`src/rtl/drive_pkg.sv`:
```
`default_nettype none
// ============================================================================
// Package  : drive_pkg
// Purpose  : Motor command codes, arbiter state encoding and command helpers.
// Revision : 1.0 - initial release
// ============================================================================
package drive_pkg;

    localparam logic [2:0] c_CMD_STOP  = 3'b000;
    localparam logic [2:0] c_CMD_FWD   = 3'b001;
    localparam logic [2:0] c_CMD_BACK  = 3'b010;
    localparam logic [2:0] c_CMD_LEFT  = 3'b101;
    localparam logic [2:0] c_CMD_RIGHT = 3'b110;

    localparam logic [2:0] c_ST_IDLE       = 3'b000;
    localparam logic [2:0] c_ST_LINE       = 3'b001;
    localparam logic [2:0] c_ST_REMOTE     = 3'b010;
    localparam logic [2:0] c_ST_AVOID_BACK = 3'b011;
    localparam logic [2:0] c_ST_AVOID_TURN = 3'b100;

    // Unknown remote codes are forced to STOP so the motor never sees them.
    function automatic logic [2:0] legal_cmd(input logic [2:0] raw);
        case (raw)
            c_CMD_STOP, c_CMD_FWD, c_CMD_BACK, c_CMD_LEFT, c_CMD_RIGHT: legal_cmd = raw;
            default: legal_cmd = c_CMD_STOP;
        endcase
    endfunction

    // The line follower reports 000 for "on track", which means drive forward.
    function automatic logic [2:0] line_cmd(input logic [2:0] filt);
        case (filt)
            3'b000:  line_cmd = c_CMD_FWD;
            3'b101:  line_cmd = c_CMD_LEFT;
            3'b110:  line_cmd = c_CMD_RIGHT;
            default: line_cmd = c_CMD_STOP;
        endcase
    endfunction

endpackage
`default_nettype wire

```
`src/rtl/cmd_debounce.sv`:
```
`default_nettype none
// ============================================================================
// Module   : cmd_debounce
// Purpose  : Passes a 3-bit command through only once it has held steady.
// Revision : 1.0 - initial release
// ============================================================================
module cmd_debounce #(
    parameter int STABLE_CYC = 16
) (
    input  logic       clk,
    input  logic       rst,
    input  logic [2:0] i_cmd,
    output logic [2:0] o_cmd
);

    localparam int              c_CW    = $clog2(STABLE_CYC) + 1;
    localparam logic [c_CW-1:0] c_LIMIT = c_CW'(STABLE_CYC);
    localparam logic [c_CW-1:0] c_LAST  = c_CW'(STABLE_CYC - 1);

    logic [2:0]      r_prev;
    logic [2:0]      r_filt;
    logic [c_CW-1:0] r_cnt;
    logic [c_CW-1:0] w_cnt_nx;

    // The edge that first sees a new value counts as one of the stable samples.
    always_comb begin
        w_cnt_nx = '0;
        if (i_cmd == r_prev) begin
            w_cnt_nx = (r_cnt < c_LIMIT) ? r_cnt + 1'b1 : r_cnt;
        end
    end

    always_ff @(posedge clk) begin
        if (rst) begin
            r_prev <= 3'b000;
            r_filt <= 3'b000;
            r_cnt  <= '0;
        end else begin
            r_prev <= i_cmd;
            r_cnt  <= w_cnt_nx;
            if (w_cnt_nx >= c_LAST) begin
                r_filt <= i_cmd;
            end
        end
    end

    assign o_cmd = r_filt;

endmodule
`default_nettype wire

```
`src/rtl/drive_arbiter.sv`:
```
`default_nettype none
// ============================================================================
// Module   : drive_arbiter
// Purpose  : Chooses the motor command from obstacle, remote and line sources.
// Revision : 1.0 - initial release
// ============================================================================
module drive_arbiter #(
    parameter int STABLE_CYC  = 16,
    parameter int BT_HOLD_CYC = 5000000,
    parameter int BACK_CYC    = 25000000,
    parameter int TURN_CYC    = 15000000,
    parameter int MAX_RETRY   = 3
) (
    input  logic       clk,
    input  logic       rst,
    input  logic [2:0] hw_ctr,
    input  logic [2:0] bt_cmd,
    input  logic       bt_valid,
    input  logic       obstacle,
    input  logic       mode_auto,
    output logic [2:0] motor_ctr,
    output logic [2:0] state_led,
    output logic       fault
);

    import drive_pkg::*;

    localparam int c_M1 = (STABLE_CYC > BT_HOLD_CYC) ? STABLE_CYC : BT_HOLD_CYC;
    localparam int c_M2 = (c_M1 > BACK_CYC) ? c_M1 : BACK_CYC;
    localparam int c_M3 = (c_M2 > TURN_CYC) ? c_M2 : TURN_CYC;
    localparam int c_M4 = (c_M3 > MAX_RETRY) ? c_M3 : MAX_RETRY;
    localparam int c_TW = $clog2(c_M4) + 1;

    localparam logic [c_TW-1:0] c_HOLD_LOAD = c_TW'(BT_HOLD_CYC - 1);
    localparam logic [c_TW-1:0] c_BACK_LOAD = c_TW'(BACK_CYC - 1);
    localparam logic [c_TW-1:0] c_TURN_LOAD = c_TW'(TURN_CYC - 1);
    localparam logic [c_TW-1:0] c_MAX_RETRY = c_TW'(MAX_RETRY);

    logic [2:0]      r_state, w_state_nx;
    logic [c_TW-1:0] r_timer, w_timer_nx;
    logic [c_TW-1:0] r_retry, w_retry_nx;
    logic [2:0]      r_bt_cmd, w_bt_cmd_nx;
    logic            r_fault, w_fault_nx;
    logic [2:0]      r_motor, w_motor_nx;
    logic [2:0]      w_filt;
    logic            w_enter_back;
    logic            w_moving;

    cmd_debounce #(
        .STABLE_CYC (STABLE_CYC)
    ) u_debounce (
        .clk   (clk),
        .rst   (rst),
        .i_cmd (hw_ctr),
        .o_cmd (w_filt)
    );

    // Only a car that is actually heading somewhere is steered away.
    assign w_moving = (r_bt_cmd == c_CMD_FWD) || (r_bt_cmd == c_CMD_LEFT) ||
                      (r_bt_cmd == c_CMD_RIGHT);

    always_comb begin
        w_state_nx   = r_state;
        w_timer_nx   = (r_timer != '0) ? r_timer - 1'b1 : '0;
        w_retry_nx   = r_retry;
        w_bt_cmd_nx  = r_bt_cmd;
        w_fault_nx   = r_fault;
        w_motor_nx   = c_CMD_STOP;
        w_enter_back = 1'b0;

        case (r_state)
            c_ST_IDLE: begin
                if (r_fault) begin
                    if (bt_valid && (legal_cmd(bt_cmd) == c_CMD_STOP)) begin
                        w_fault_nx = 1'b0;
                    end
                end else if (mode_auto) begin
                    w_state_nx = c_ST_LINE;
                end else if (bt_valid) begin
                    w_state_nx  = c_ST_REMOTE;
                    w_bt_cmd_nx = legal_cmd(bt_cmd);
                    w_timer_nx  = c_HOLD_LOAD;
                end
            end
            c_ST_LINE: begin
                w_motor_nx = line_cmd(w_filt);
                if (obstacle) begin
                    w_enter_back = 1'b1;
                end else if (!mode_auto) begin
                    w_state_nx = c_ST_IDLE;
                end
            end
            c_ST_REMOTE: begin
                w_motor_nx = r_bt_cmd;
                if (obstacle && w_moving) begin
                    w_enter_back = 1'b1;
                end else if (mode_auto) begin
                    w_state_nx = c_ST_LINE;
                end else if (bt_valid) begin
                    w_bt_cmd_nx = legal_cmd(bt_cmd);
                    w_timer_nx  = c_HOLD_LOAD;
                end else if (r_timer == '0) begin
                    w_state_nx = c_ST_IDLE;
                end
            end
            c_ST_AVOID_BACK: begin
                w_motor_nx = c_CMD_BACK;
                if (r_timer == '0) begin
                    w_state_nx = c_ST_AVOID_TURN;
                    w_timer_nx = c_TURN_LOAD;
                end
            end
            c_ST_AVOID_TURN: begin
                w_motor_nx = c_CMD_RIGHT;
                if (r_timer == '0) begin
                    if (!obstacle) begin
                        w_retry_nx = '0;
                        w_state_nx = mode_auto ? c_ST_LINE : c_ST_IDLE;
                    end else if (r_retry < c_MAX_RETRY) begin
                        w_enter_back = 1'b1;
                    end else begin
                        w_fault_nx = 1'b1;
                        w_state_nx = c_ST_IDLE;
                    end
                end
            end
            default: begin
                w_state_nx = c_ST_IDLE;
            end
        endcase

        if (w_enter_back) begin
            w_state_nx = c_ST_AVOID_BACK;
            w_timer_nx = c_BACK_LOAD;
            w_retry_nx = (r_retry != '1) ? r_retry + 1'b1 : r_retry;
        end
    end

    always_ff @(posedge clk) begin
        if (rst) begin
            r_state  <= c_ST_IDLE;
            r_timer  <= '0;
            r_retry  <= '0;
            r_bt_cmd <= c_CMD_STOP;
            r_fault  <= 1'b0;
            r_motor  <= c_CMD_STOP;
        end else begin
            r_state  <= w_state_nx;
            r_timer  <= w_timer_nx;
            r_retry  <= w_retry_nx;
            r_bt_cmd <= w_bt_cmd_nx;
            r_fault  <= w_fault_nx;
            r_motor  <= w_motor_nx;
        end
    end

    assign motor_ctr = r_motor;
    assign state_led = r_state;
    assign fault     = r_fault;

endmodule
`default_nettype wire

```
`config.mk`:
```
export PLATFORM = asap7
export DESIGN_NAME = drive_arbiter
export DESIGN_NICKNAME = d
export VERILOG_FILES = /design/src/rtl/drive_pkg.sv /design/src/rtl/cmd_debounce.sv /design/src/rtl/drive_arbiter.sv
export SDC_FILE = /design/constraint.sdc
export NUM_CORES = 1
export LEC_CHECK = 0
export BUFFER_PORTS_ARGS = -buffer_cell BUFx4_ASAP7_75t_R
export CAP_MARGIN = 20
export CORE_UTILIZATION = 62
export CORNER = TC
export CTS_CLUSTER_SIZE = 8
export DETAILED_ROUTE_END_ITERATION = 8
export PLACE_DENSITY = 0.91
export SYNTH_ARGS = -nofsm -noshare
export SYNTH_HDL_FRONTEND = slang
export SYNTH_SLANG_ARGS = --single-unit
export TNS_END_PERCENT = 1
```
`constraint.sdc`:
```
# times in ps, capacitances in fF
create_clock -name clk -period 460 [get_ports clk]
set_input_delay 46 -clock clk [delete_from_list [all_inputs] [get_ports clk]]
set_output_delay 46 -clock clk [all_outputs]
set_load 0.5 [all_outputs]
```
==> flow_summary.yaml, run 1 <==
placement:
  dp_hpwl_um: 792
  gp_congestion: 0.531
  place_area_um2: 64.4
  portBuffers: 17
layout:
  seq_area_um2: 21.3
  area_delta_synth_final_pct: 6.70
  antennaDiodeCount: 0
  drive_above_1_share: 0.280
  fin_area_um2: 66.1
  fillers: 445
  final_nets: 512
  multi_input_area_um2: 36.6
floorplanning:
  dieArea_um2: 144
  core_um2: 96.6
  io_pins: 18
  die_x_um: 12.0
  fp.dieH_um: 12.0
  initial_core_util: 0.642
  rows: 36
grt:
  gr-total-overflow: 0
  grt_max_degree: 41
  gr-usage-m3: 0.203
  track_usage: 0.0932
  grt_busiest_layer: "M3"
  grt_pass1_wl_um: 1830
  gr-usage-m4: 0.0228
  first_global_vias: 4166
  grt_use_m2: 0.197
clock_network:
  cts_root_buf: "BUFx2"
  cts_sinks: 73
  h-tree-depth: 3
  cts_resized: 0
  cts_buffers: 9
  ctsHoldBuffers: 0
  cts_tree: "built"
  cts_setup_buffers: 0
  insertion_delay_ps: 65
  path_clk_slew_ps: 35
  cts_buffer_depth: 2
timing:
  rsz0062_at_grt: "false"
  finalHoldViolations: 0
  finalMaxSlewViolations: 0
  min_period_ps: 421
  tns_ps: 0
  setup_viol: 0
  fin_skew_ps: 6.34
  maxSlewHeadroom: 0.617
  min_period_over_period: 0.915
  clock.fmax_ghz: 2.38
  tightest_slew_ps: 122
power_and_ir_drop:
  ir_drop_uv: 5360
  p_leak_nw: 59.6
  powerDensity_nw_per_um2: 10000
setup_path:
  max_stage_delay_ps: 72
  cp_cell_sequence: "OR4x1 -> OR5x1 -> OR4x1 -> NOR3x1 -> AO21x2 -> AO22x1 -> OA211x2"
  crit_type: "flip-flop to flip-flop"
  cpMostUsedCell: "OR4x1"
  worstPathRequired_ps: 512
  cp-start-kind: "flip-flop"
  arrival_ps: 473
  cp-end-kind: "flip-flop"
  path_buf_inv: 0
  path_max_fanout: 25
  cp_slowest_cell: "OR5x1"
  crit_family: "simple AND/OR/NAND/NOR gates"
job:
  drv_cap: 0
yosys:
  synthTopCellsByCount: "DFFHQNx1, INVx1, AND3x1"
  syn_area_um2: 62.0
  synth.top_cell.area_share: 0.343
  syn_nets: 499
  syn_area_per_cell_um2: 0.127
  synth_ff_type: "DFFHQNx1"
  synthArstFlopShare: 0
  synth_most_common_cell: "DFFHQNx1"
  postSynthCellCount: 488
  yosysTopAreaCell: "DFFHQNx1"
  seq_area_frac_synth: 0.343
  yosysWarnings: 1
  netlist_top_cells_area: "DFFHQNx1, AND3x1, XNOR2x2"
  yosysUniqueCellTypes: 34
  ys_ff_latch: 73
status:
  status: "finished clean"
routing:
  drt_iter0_drc: 122
  avgViaCountPerCell: 7.68
  wl_per_cell_um: 1.92
  m4_length_um: 92
  drc_errors: 0
  ant_nets: 0
  wl_um: 1110
  vias: 4423
  wl_m3_um: 590
  wl_m2_um: 390
  dr.pass1.iters: 4
min_path:
  min_path_type: "input port to flip-flop"
[placed cells by master, fill, tap and decap left out, drive strengths merged, types with 2 or more instances in the layout]
| master | count |
|---|---|
| DFFHQN | 73 |
| INV | 52 |
| BUF | 38 |
| AND3 | 35 |
| AND2 | 31 |
| OR3 | 31 |
| AO21 | 28 |
| NAND2 | 26 |
| AOI21 | 21 |
| AND4 | 19 |
| XNOR2 | 17 |
| NOR2 | 15 |
| OR2 | 15 |
| OA21 | 14 |
| AO22 | 14 |
| AO32 | 13 |
| OA211 | 10 |
| OR4 | 10 |
| OAI21 | 10 |
| AND5 | 10 |
| AOI221 | 7 |
| NOR3 | 3 |
| AOI211 | 3 |
| XOR2 | 3 |
| NAND3 | 2 |
| AO221 | 2 |
[final cells by class]
cell class | count | share of cell area
clock buffer | 13 | 0.0218
timing repair buffer | 25 | 0.0361
tap | 72 | 0.0317
clock inverter | 1 | 0.00110
sequential | 73 | 0.322
inverter | 51 | 0.0337
multi-input combinational | 341 | 0.554
[cells by family (layout without fill, tap and decap cells)]
group,count (synthesis),in the layout,share of synthesized area
buf+inv,74,90,0.0659
flops,73,73,0.343
xor+xnor,20,20,0.0517
simple gates,198,198,0.305
compound gates,123,123,0.234
[through the flow]
step           worst slack [ps]  total power, W  cells   util  hold slack, ps
2_1_floorplan              82.5        0.000522    488      -            53.0
3_3_place_gp               55.3        0.000544    559  0.667            60.9
3_5_place_dp               47.3        0.000549    559  0.667            62.3
4_1_cts                    43.8        0.000659    573  0.683            3.51
5_1_grt                    31.8        0.000681    576  0.685            6.39
6_report                   39.0        0.000661    576  0.685            13.1
[final timing paths]
| path | slack, ps | to | start | depth (start not counted) |
|---|---|---|---|---|
| max | 39 | r_retry[11]$_SDFFE_PP0P_ | r_retry[1]$_SDFFE_PP0P_ | 7 |
| max reg2reg | 39 | r_retry[11]$_SDFFE_PP0P_ | r_retry[1]$_SDFFE_PP0P_ | 7 |
| min | 13 | r_bt_cmd[0]$_SDFFE_PP0P_ | bt_cmd[1] | 3 |
| min reg2reg | 63 | r_retry[16]$_SDFFE_PP0P_ | r_retry[16]$_SDFFE_PP0P_ | 1 |
[power by group]
group          switching (W)  internal, W  total, W  leakage (nW)
sequential         0.0000326     0.000233  0.000265          16.2
combinational       0.000142     0.000136  0.000279          41.6
clock              0.0000635    0.0000538  0.000117          1.82
[worst reg2reg max path: cells and delay by family (launching register included)]
family | cells | stage delay (ps)
AND/OR/NAND/NOR | 4 | 209
AO/OA/AOI/OAI | 3 | 130
flip-flops | 1 | 69
[metal layers]
metal,up-vias,share of wire
M1,1774,-
M2,2375,0.35
M3,240,0.53
M4,34,0.083
M5,0,0.029
M6,0,0
M7,-,0
[state kept, by name, summed over array words and instances (netlist names)]
signal	cells
fault	1
r_retry	26
u_debounce.r_prev	3
motor_ctr	3
r_timer	26
state_led	3
u_debounce.o_cmd	3
r_bt_cmd	3
u_debounce.r_cnt	5
No activity file was read; power rests on OpenSTA's default activity.
==> run 2, diff against run 1 <==
- clock period: 460 -> 430 ps (I/O delays scaled with it)
==> run 2 against run 1 <==
- flip-flop and latch count did not move
- sequential share of layout area fell by 0.26 points
- register-to-register slack got worse by 17 ps
- clock-buffer cell count rose by 1
- cell area rose by 0.82%
- die area did not move
- non-clock buffer count rose by 2
- critical path type unchanged
- critical endpoint is now r_retry[14]$_SDFFE_PP0P_
- largest power group unchanged
==> flow_summary.yaml, run 2 (synthesized netlist as in run 1, its figures left out) <==
floorplanning:
  core_um2: 96.6
  io_pins: 18
  rows: 36
  fp.dieH_um: 12.0
  dieArea_um2: 144
  initial_core_util: 0.642
  die_x_um: 12.0
layout:
  final_common_cell: "DFFHQNx1"
  instances_no_fill: 580
  area_delta_synth_final_pct: 7.57
  final_cell_mix: "DFFHQNx1, INVx1, AND3x1, AND2x2, OR3x1"
  fin_area_um2: 66.7
  final_nets: 514
  drive_above_1_share: 0.285
  reg_top3: "r_retry: 26 flops, r_timer: 26 flops, u_debounce.r_cnt: 5 flops"
  antennaDiodeCount: 0
timing:
  tns_ps: 0
  maxSlewHeadroom: 0.639
  min_period_ps: 408
  finalHoldViolations: 0
  rsz0062_at_grt: "false"
  fin_ws_ps: 22.3
  clock.fmax_ghz: 2.45
  fin_skew_ps: 7.42
  min_period_over_period: 0.948
  tightest_slew_ps: 116
  setup_viol: 0
  finalMaxSlewViolations: 0
setup_path:
  crit_family: "simple AND/OR/NAND/NOR gates"
  reg2reg_depth: 7
  crit_cells: 7
  cpMostUsedCell: "AND5x2"
  worstPathRequired_ps: 492
  cp-start-kind: "flip-flop"
  cp_cell_sequence: "AND4x1 -> AND5x2 -> AND5x2 -> NAND2x2 -> AO21x2 -> AO22x1 -> AO32x2"
  cp-end-kind: "flip-flop"
  path_buf_inv: 0
  path_max_fanout: 25
  arrival_ps: 470
  crit_type: "flip-flop to flip-flop"
  cp_slowest_cell: "DFFHQNx1"
  max_stage_delay_ps: 74
routing:
  drt_iter0_drc: 102
  ant_nets: 0
  avgViaCountPerCell: 7.75
  drc_errors: 0
  vias: 4495
  m4_length_um: 92
  dr.pass1.iters: 2
  wl_um: 1120
  wl_m2_um: 402
  wl_m3_um: 596
  wl_per_cell_um: 1.93
power_and_ir_drop:
  pwr-share-seq: 0.389
  pwr-share-comb: 0.412
  switching_share: 0.357
  switchingPower_w: 0.000260
  p_leak_nw: 60.5
  clkPwrFrac: 0.199
  ir_drop_uv: 5010
  p_int_w: 0.000469
  powerDensity_nw_per_um2: 10900
  power.total_w: 0.000729
grt:
  grt_max_degree: 41
  grt_pass1_wl_um: 1860
  first_global_vias: 4275
  gr-total-overflow: 0
  track_usage: 0.0944
min_path:
  holdPathStages: 3
  min_path_type: "input port to flip-flop"
placement:
  post-place-ws_ps: 35.1
  dp_hpwl_um: 783
  gp_congestion: 0.531
  portBuffers: 17
  dpl.cell_count: 561
  place_area_um2: 64.6
clock_network:
  cts_tree: "built"
  cts_root_buf: "BUFx2"
  cts_buffers: 9
  insertion_delay_ps: 67
  h-tree-depth: 3
  cts_setup_buffers: 0
  path_clk_slew_ps: 37
  cts_sinks: 73
  cts_buffer_depth: 2
status:
  status: "finished clean"
job:
  drv_cap: 0
run 2: cell types whose count changed in the layout (fill, tap and decap cells not counted):
cell,previous run,this run
BUFx10,0,2
BUFx3,5,7
BUFx4f,3,2
INVx3,1,2
run 2: worst min-delay path, stage by stage:
cell     delay [ps]
BUFx4            21
OR3x1            17
AOI21x1           9
run 2: final timing paths:
| path | slack, ps | to | from |
|---|---|---|---|
| worst min-delay path | 5 | r_bt_cmd[0]$_SDFFE_PP0P_ | bt_cmd[1] |
| worst min register to register | 62 | r_retry[20]$_SDFFE_PP0P_ | r_retry[20]$_SDFFE_PP0P_ |
| worst max register to register | 22 | r_retry[14]$_SDFFE_PP0P_ | r_timer[1]$_SDFF_PP0_ |
| worst max-delay path | 22 | r_retry[14]$_SDFFE_PP0P_ | r_timer[1]$_SDFF_PP0_ |
run 2: layer usage:
metal | vias up | global-route usage | share of wire
M7 | - | 0 | 0
M6 | 0 | 0 | 0
M5 | 0 | 0.0247 | 0.022
M4 | 28 | 0.0217 | 0.082
M3 | 243 | 0.209 | 0.53
M2 | 2444 | 0.199 | 0.36
M1 | 1780 | - | -
run 2: layout make-up:
type	instances	area (µm²)
timing repair buffer	27	2.57
fill	476	29.9
tap	72	2.10
clock buffer	14	1.74
inverter	51	2.23
multi-input combinational	341	36.6
sequential	73	21.3
clock inverter	2	0.146
run 2: power groups by stage:
stage               sequential [W]  combinational, W  clock, W
CTS                       0.000283          0.000298  0.000146
floorplan                 0.000283          0.000275         0
global route              0.000285          0.000311  0.000151
detailed placement        0.000293          0.000296         0
finish                    0.000284          0.000300  0.000145
global placement          0.000291          0.000291         0
run 2: through the flow:
stage,hold slack (ps),utilization
5_1_grt,0.911,0.691
3_3_place_gp,61.5,0.669
6_report,5.26,0.691
2_1_floorplan,50.0,-
3_5_place_dp,62.2,0.669
4_1_cts,5.57,0.691
run 2: what timing repair did:
item	in CTS	in global routing
endpoints found under the hold margin	3	0
hold buffers	3	0
gates resized for setup	0	0
==> run 3, diff against run 2 <==
- RECOVER_POWER: unset -> 25
==> run 3 against run 2 <==
- critical path depth stayed put
- sequential power hardly changed
- sequential share of layout area hardly changed
- hold slack stayed put
- via count stayed put
- cell area hardly changed
- first-iteration DRC count stayed put
- total power hardly changed
- flip-flop and latch count stayed put
==> flow_summary.yaml, run 3 (synthesized netlist as in run 1, its figures left out) <==
status:
  status: "finished clean"
routing:
  ant_nets: 0
  drc_errors: 0
  avgViaCountPerCell: 7.75
  drt_iter0_drc: 102
  vias: 4495
  wl_per_cell_um: 1.93
  dr.pass1.iters: 2
  wl_um: 1120
layout:
  area_delta_synth_final_pct: 7.50
  fin_util: 0.690
  final_nets: 514
  instances_no_fill: 580
  antennaDiodeCount: 0
  fin_area_um2: 66.6
  fillers: 478
  final_common_cell: "DFFHQNx1"
  reg_top3: "r_retry: 26 flops, r_timer: 26 flops, u_debounce.r_cnt: 5 flops"
  drive_above_1_share: 0.285
  final_cell_mix: "DFFHQNx1, INVx1, AND3x1, AND2x2, OR3x1"
timing:
  holdWs_ps: 5.26
  min_period_ps: 408
  finalHoldViolations: 0
  maxSlewHeadroom: 0.370
  rsz0062_at_grt: "false"
  finalMaxSlewViolations: 0
  clock.fmax_ghz: 2.45
  min_period_over_period: 0.948
  tightest_slew_ps: 202
  tns_ps: 0
  setup_viol: 0
  fin_skew_ps: 7.42
grt:
  first_global_vias: 4275
  grt_max_degree: 41
  grt_pass1_wl_um: 1860
  track_usage: 0.0944
  gr-total-overflow: 0
clock_network:
  cts_tree: "built"
  cts_buffer_depth: 2
  cts_setup_buffers: 0
  insertion_delay_ps: 67
  h-tree-depth: 3
  path_clk_slew_ps: 37
  cts_buffers: 9
  cts_root_buf: "BUFx2"
  cts_sinks: 73
placement:
  place_area_um2: 64.6
  dp_hpwl_um: 783
  portBuffers: 17
  gp_congestion: 0.531
  dpl.cell_count: 561
floorplanning:
  fp.dieH_um: 12.0
  initial_core_util: 0.642
  dieArea_um2: 144
  core_um2: 96.6
  die_x_um: 12.0
  rows: 36
  io_pins: 18
power_and_ir_drop:
  pwr-share-comb: 0.412
  ir_drop_uv: 5010
  p_leak_nw: 60.4
  switching_share: 0.357
  clkPwrFrac: 0.199
  switchingPower_w: 0.000260
  powerDensity_nw_per_um2: 10900
  pwr-share-seq: 0.389
  p_int_w: 0.000469
setup_path:
  cp_cell_sequence: "AND4x1 -> AND5x2 -> AND5x2 -> NAND2x2 -> AO21x2 -> AO22x1 -> AO32x2"
  crit_type: "flip-flop to flip-flop"
  cp-start-kind: "flip-flop"
  max_stage_delay_ps: 74
  worstPathRequired_ps: 492
  path_max_fanout: 25
  cp_slowest_cell: "DFFHQNx1"
  r2r-end: "r_retry[14]$_SDFFE_PP0P_"
  cp-end-kind: "flip-flop"
  reg2reg_depth: 7
  cpMostUsedCell: "AND5x2"
  ff2ff_setup_slack_ps: 22
  timing.rr.start: "r_timer[1]$_SDFF_PP0_"
  arrival_ps: 470
min_path:
  holdPathStages: 3
  min_path_type: "input port to flip-flop"
  min_to: "r_bt_cmd[0]$_SDFFE_PP0P_"
  hp-start: "bt_cmd[1]"
job:
  drv_cap: 0
[run 3: cell types whose count changed in the layout (fill, tap and decap cells not counted)]
| cell | before | now |
|---|---|---|
| BUFx2 | 12 | 14 |
| BUFx4 | 17 | 16 |
| BUFx3 | 7 | 6 |
[run 3: timing repair]
| item | CTS | global route |
|---|---|---|
| setup endpoints to repair | 0 | 0 |
| resized for setup | 0 | 0 |
| endpoints found under the hold margin | 3 | 0 |
| hold buffers | 3 | 0 |
[run 3: worst max path at each step]
stage / to / slack [ps] / cells after the start / start
CTS: r_retry[7]$_SDFFE_PP0P_ / 28 / 7 / r_timer[1]$_SDFF_PP0_
detailed placement: r_retry[14]$_SDFFE_PP0P_ / 35 / 7 / r_timer[1]$_SDFF_PP0_
global route: r_retry[16]$_SDFFE_PP0P_ / 13 / 7 / r_timer[1]$_SDFF_PP0_
floorplan: r_retry[18]$_SDFFE_PP0P_ / 52 / 9 / r_timer[0]$_SDFF_PP0_
global placement: r_retry[14]$_SDFFE_PP0P_ / 43 / 7 / r_timer[1]$_SDFF_PP0_
finish: r_retry[14]$_SDFFE_PP0P_ / 22 / 7 / r_timer[1]$_SDFF_PP0_
[run 3: power groups by stage]
stage	clock [W]	combinational, W	sequential (W)
final	0.000145	0.000300	0.000284
after detailed placement	0	0.000296	0.000293
after global placement	0	0.000291	0.000291
after floorplan	0	0.000275	0.000283
after CTS	0.000146	0.000298	0.000283
after global routing	0.000151	0.000311	0.000285
[run 3: final cells by class]
type / instances / area [µm²] / area share
multi-input combinational: 341 / 36.6 / 0.550
sequential: 73 / 21.3 / 0.319
timing repair buffer: 27 / 2.52 / 0.0378
inverter: 51 / 2.23 / 0.0335
tap: 72 / 2.10 / 0.0315
clock buffer: 14 / 1.74 / 0.0260
clock inverter: 2 / 0.146 / 0.00219
[run 3: worst max-delay path: cells and delay by family, from the launching register on]
family,cells,cell delay [ps]
simple gates,4,184
flops,1,74
compound gates,3,142
[run 3: per-stage QoR]
stage	power (W)	worst slack (ps)
final	0.000729	22.3
after global routing	0.000747	13.1
after CTS	0.000726	28.1
after detailed placement	0.000588	35.1
after global placement	0.000582	42.6
after floorplan	0.000558	52.5
[run 3: routing by layer]
layer,share of wire,global-route usage,wire length [µm],vias to the layer above
M2,0.36,0.199,402,2444
M1,-,-,-,1780
M4,0.082,0.0217,92,28
M6,0,0,0,0
M7,0,0,0,-
M5,0.022,0.0247,25,0
M3,0.53,0.209,596,243
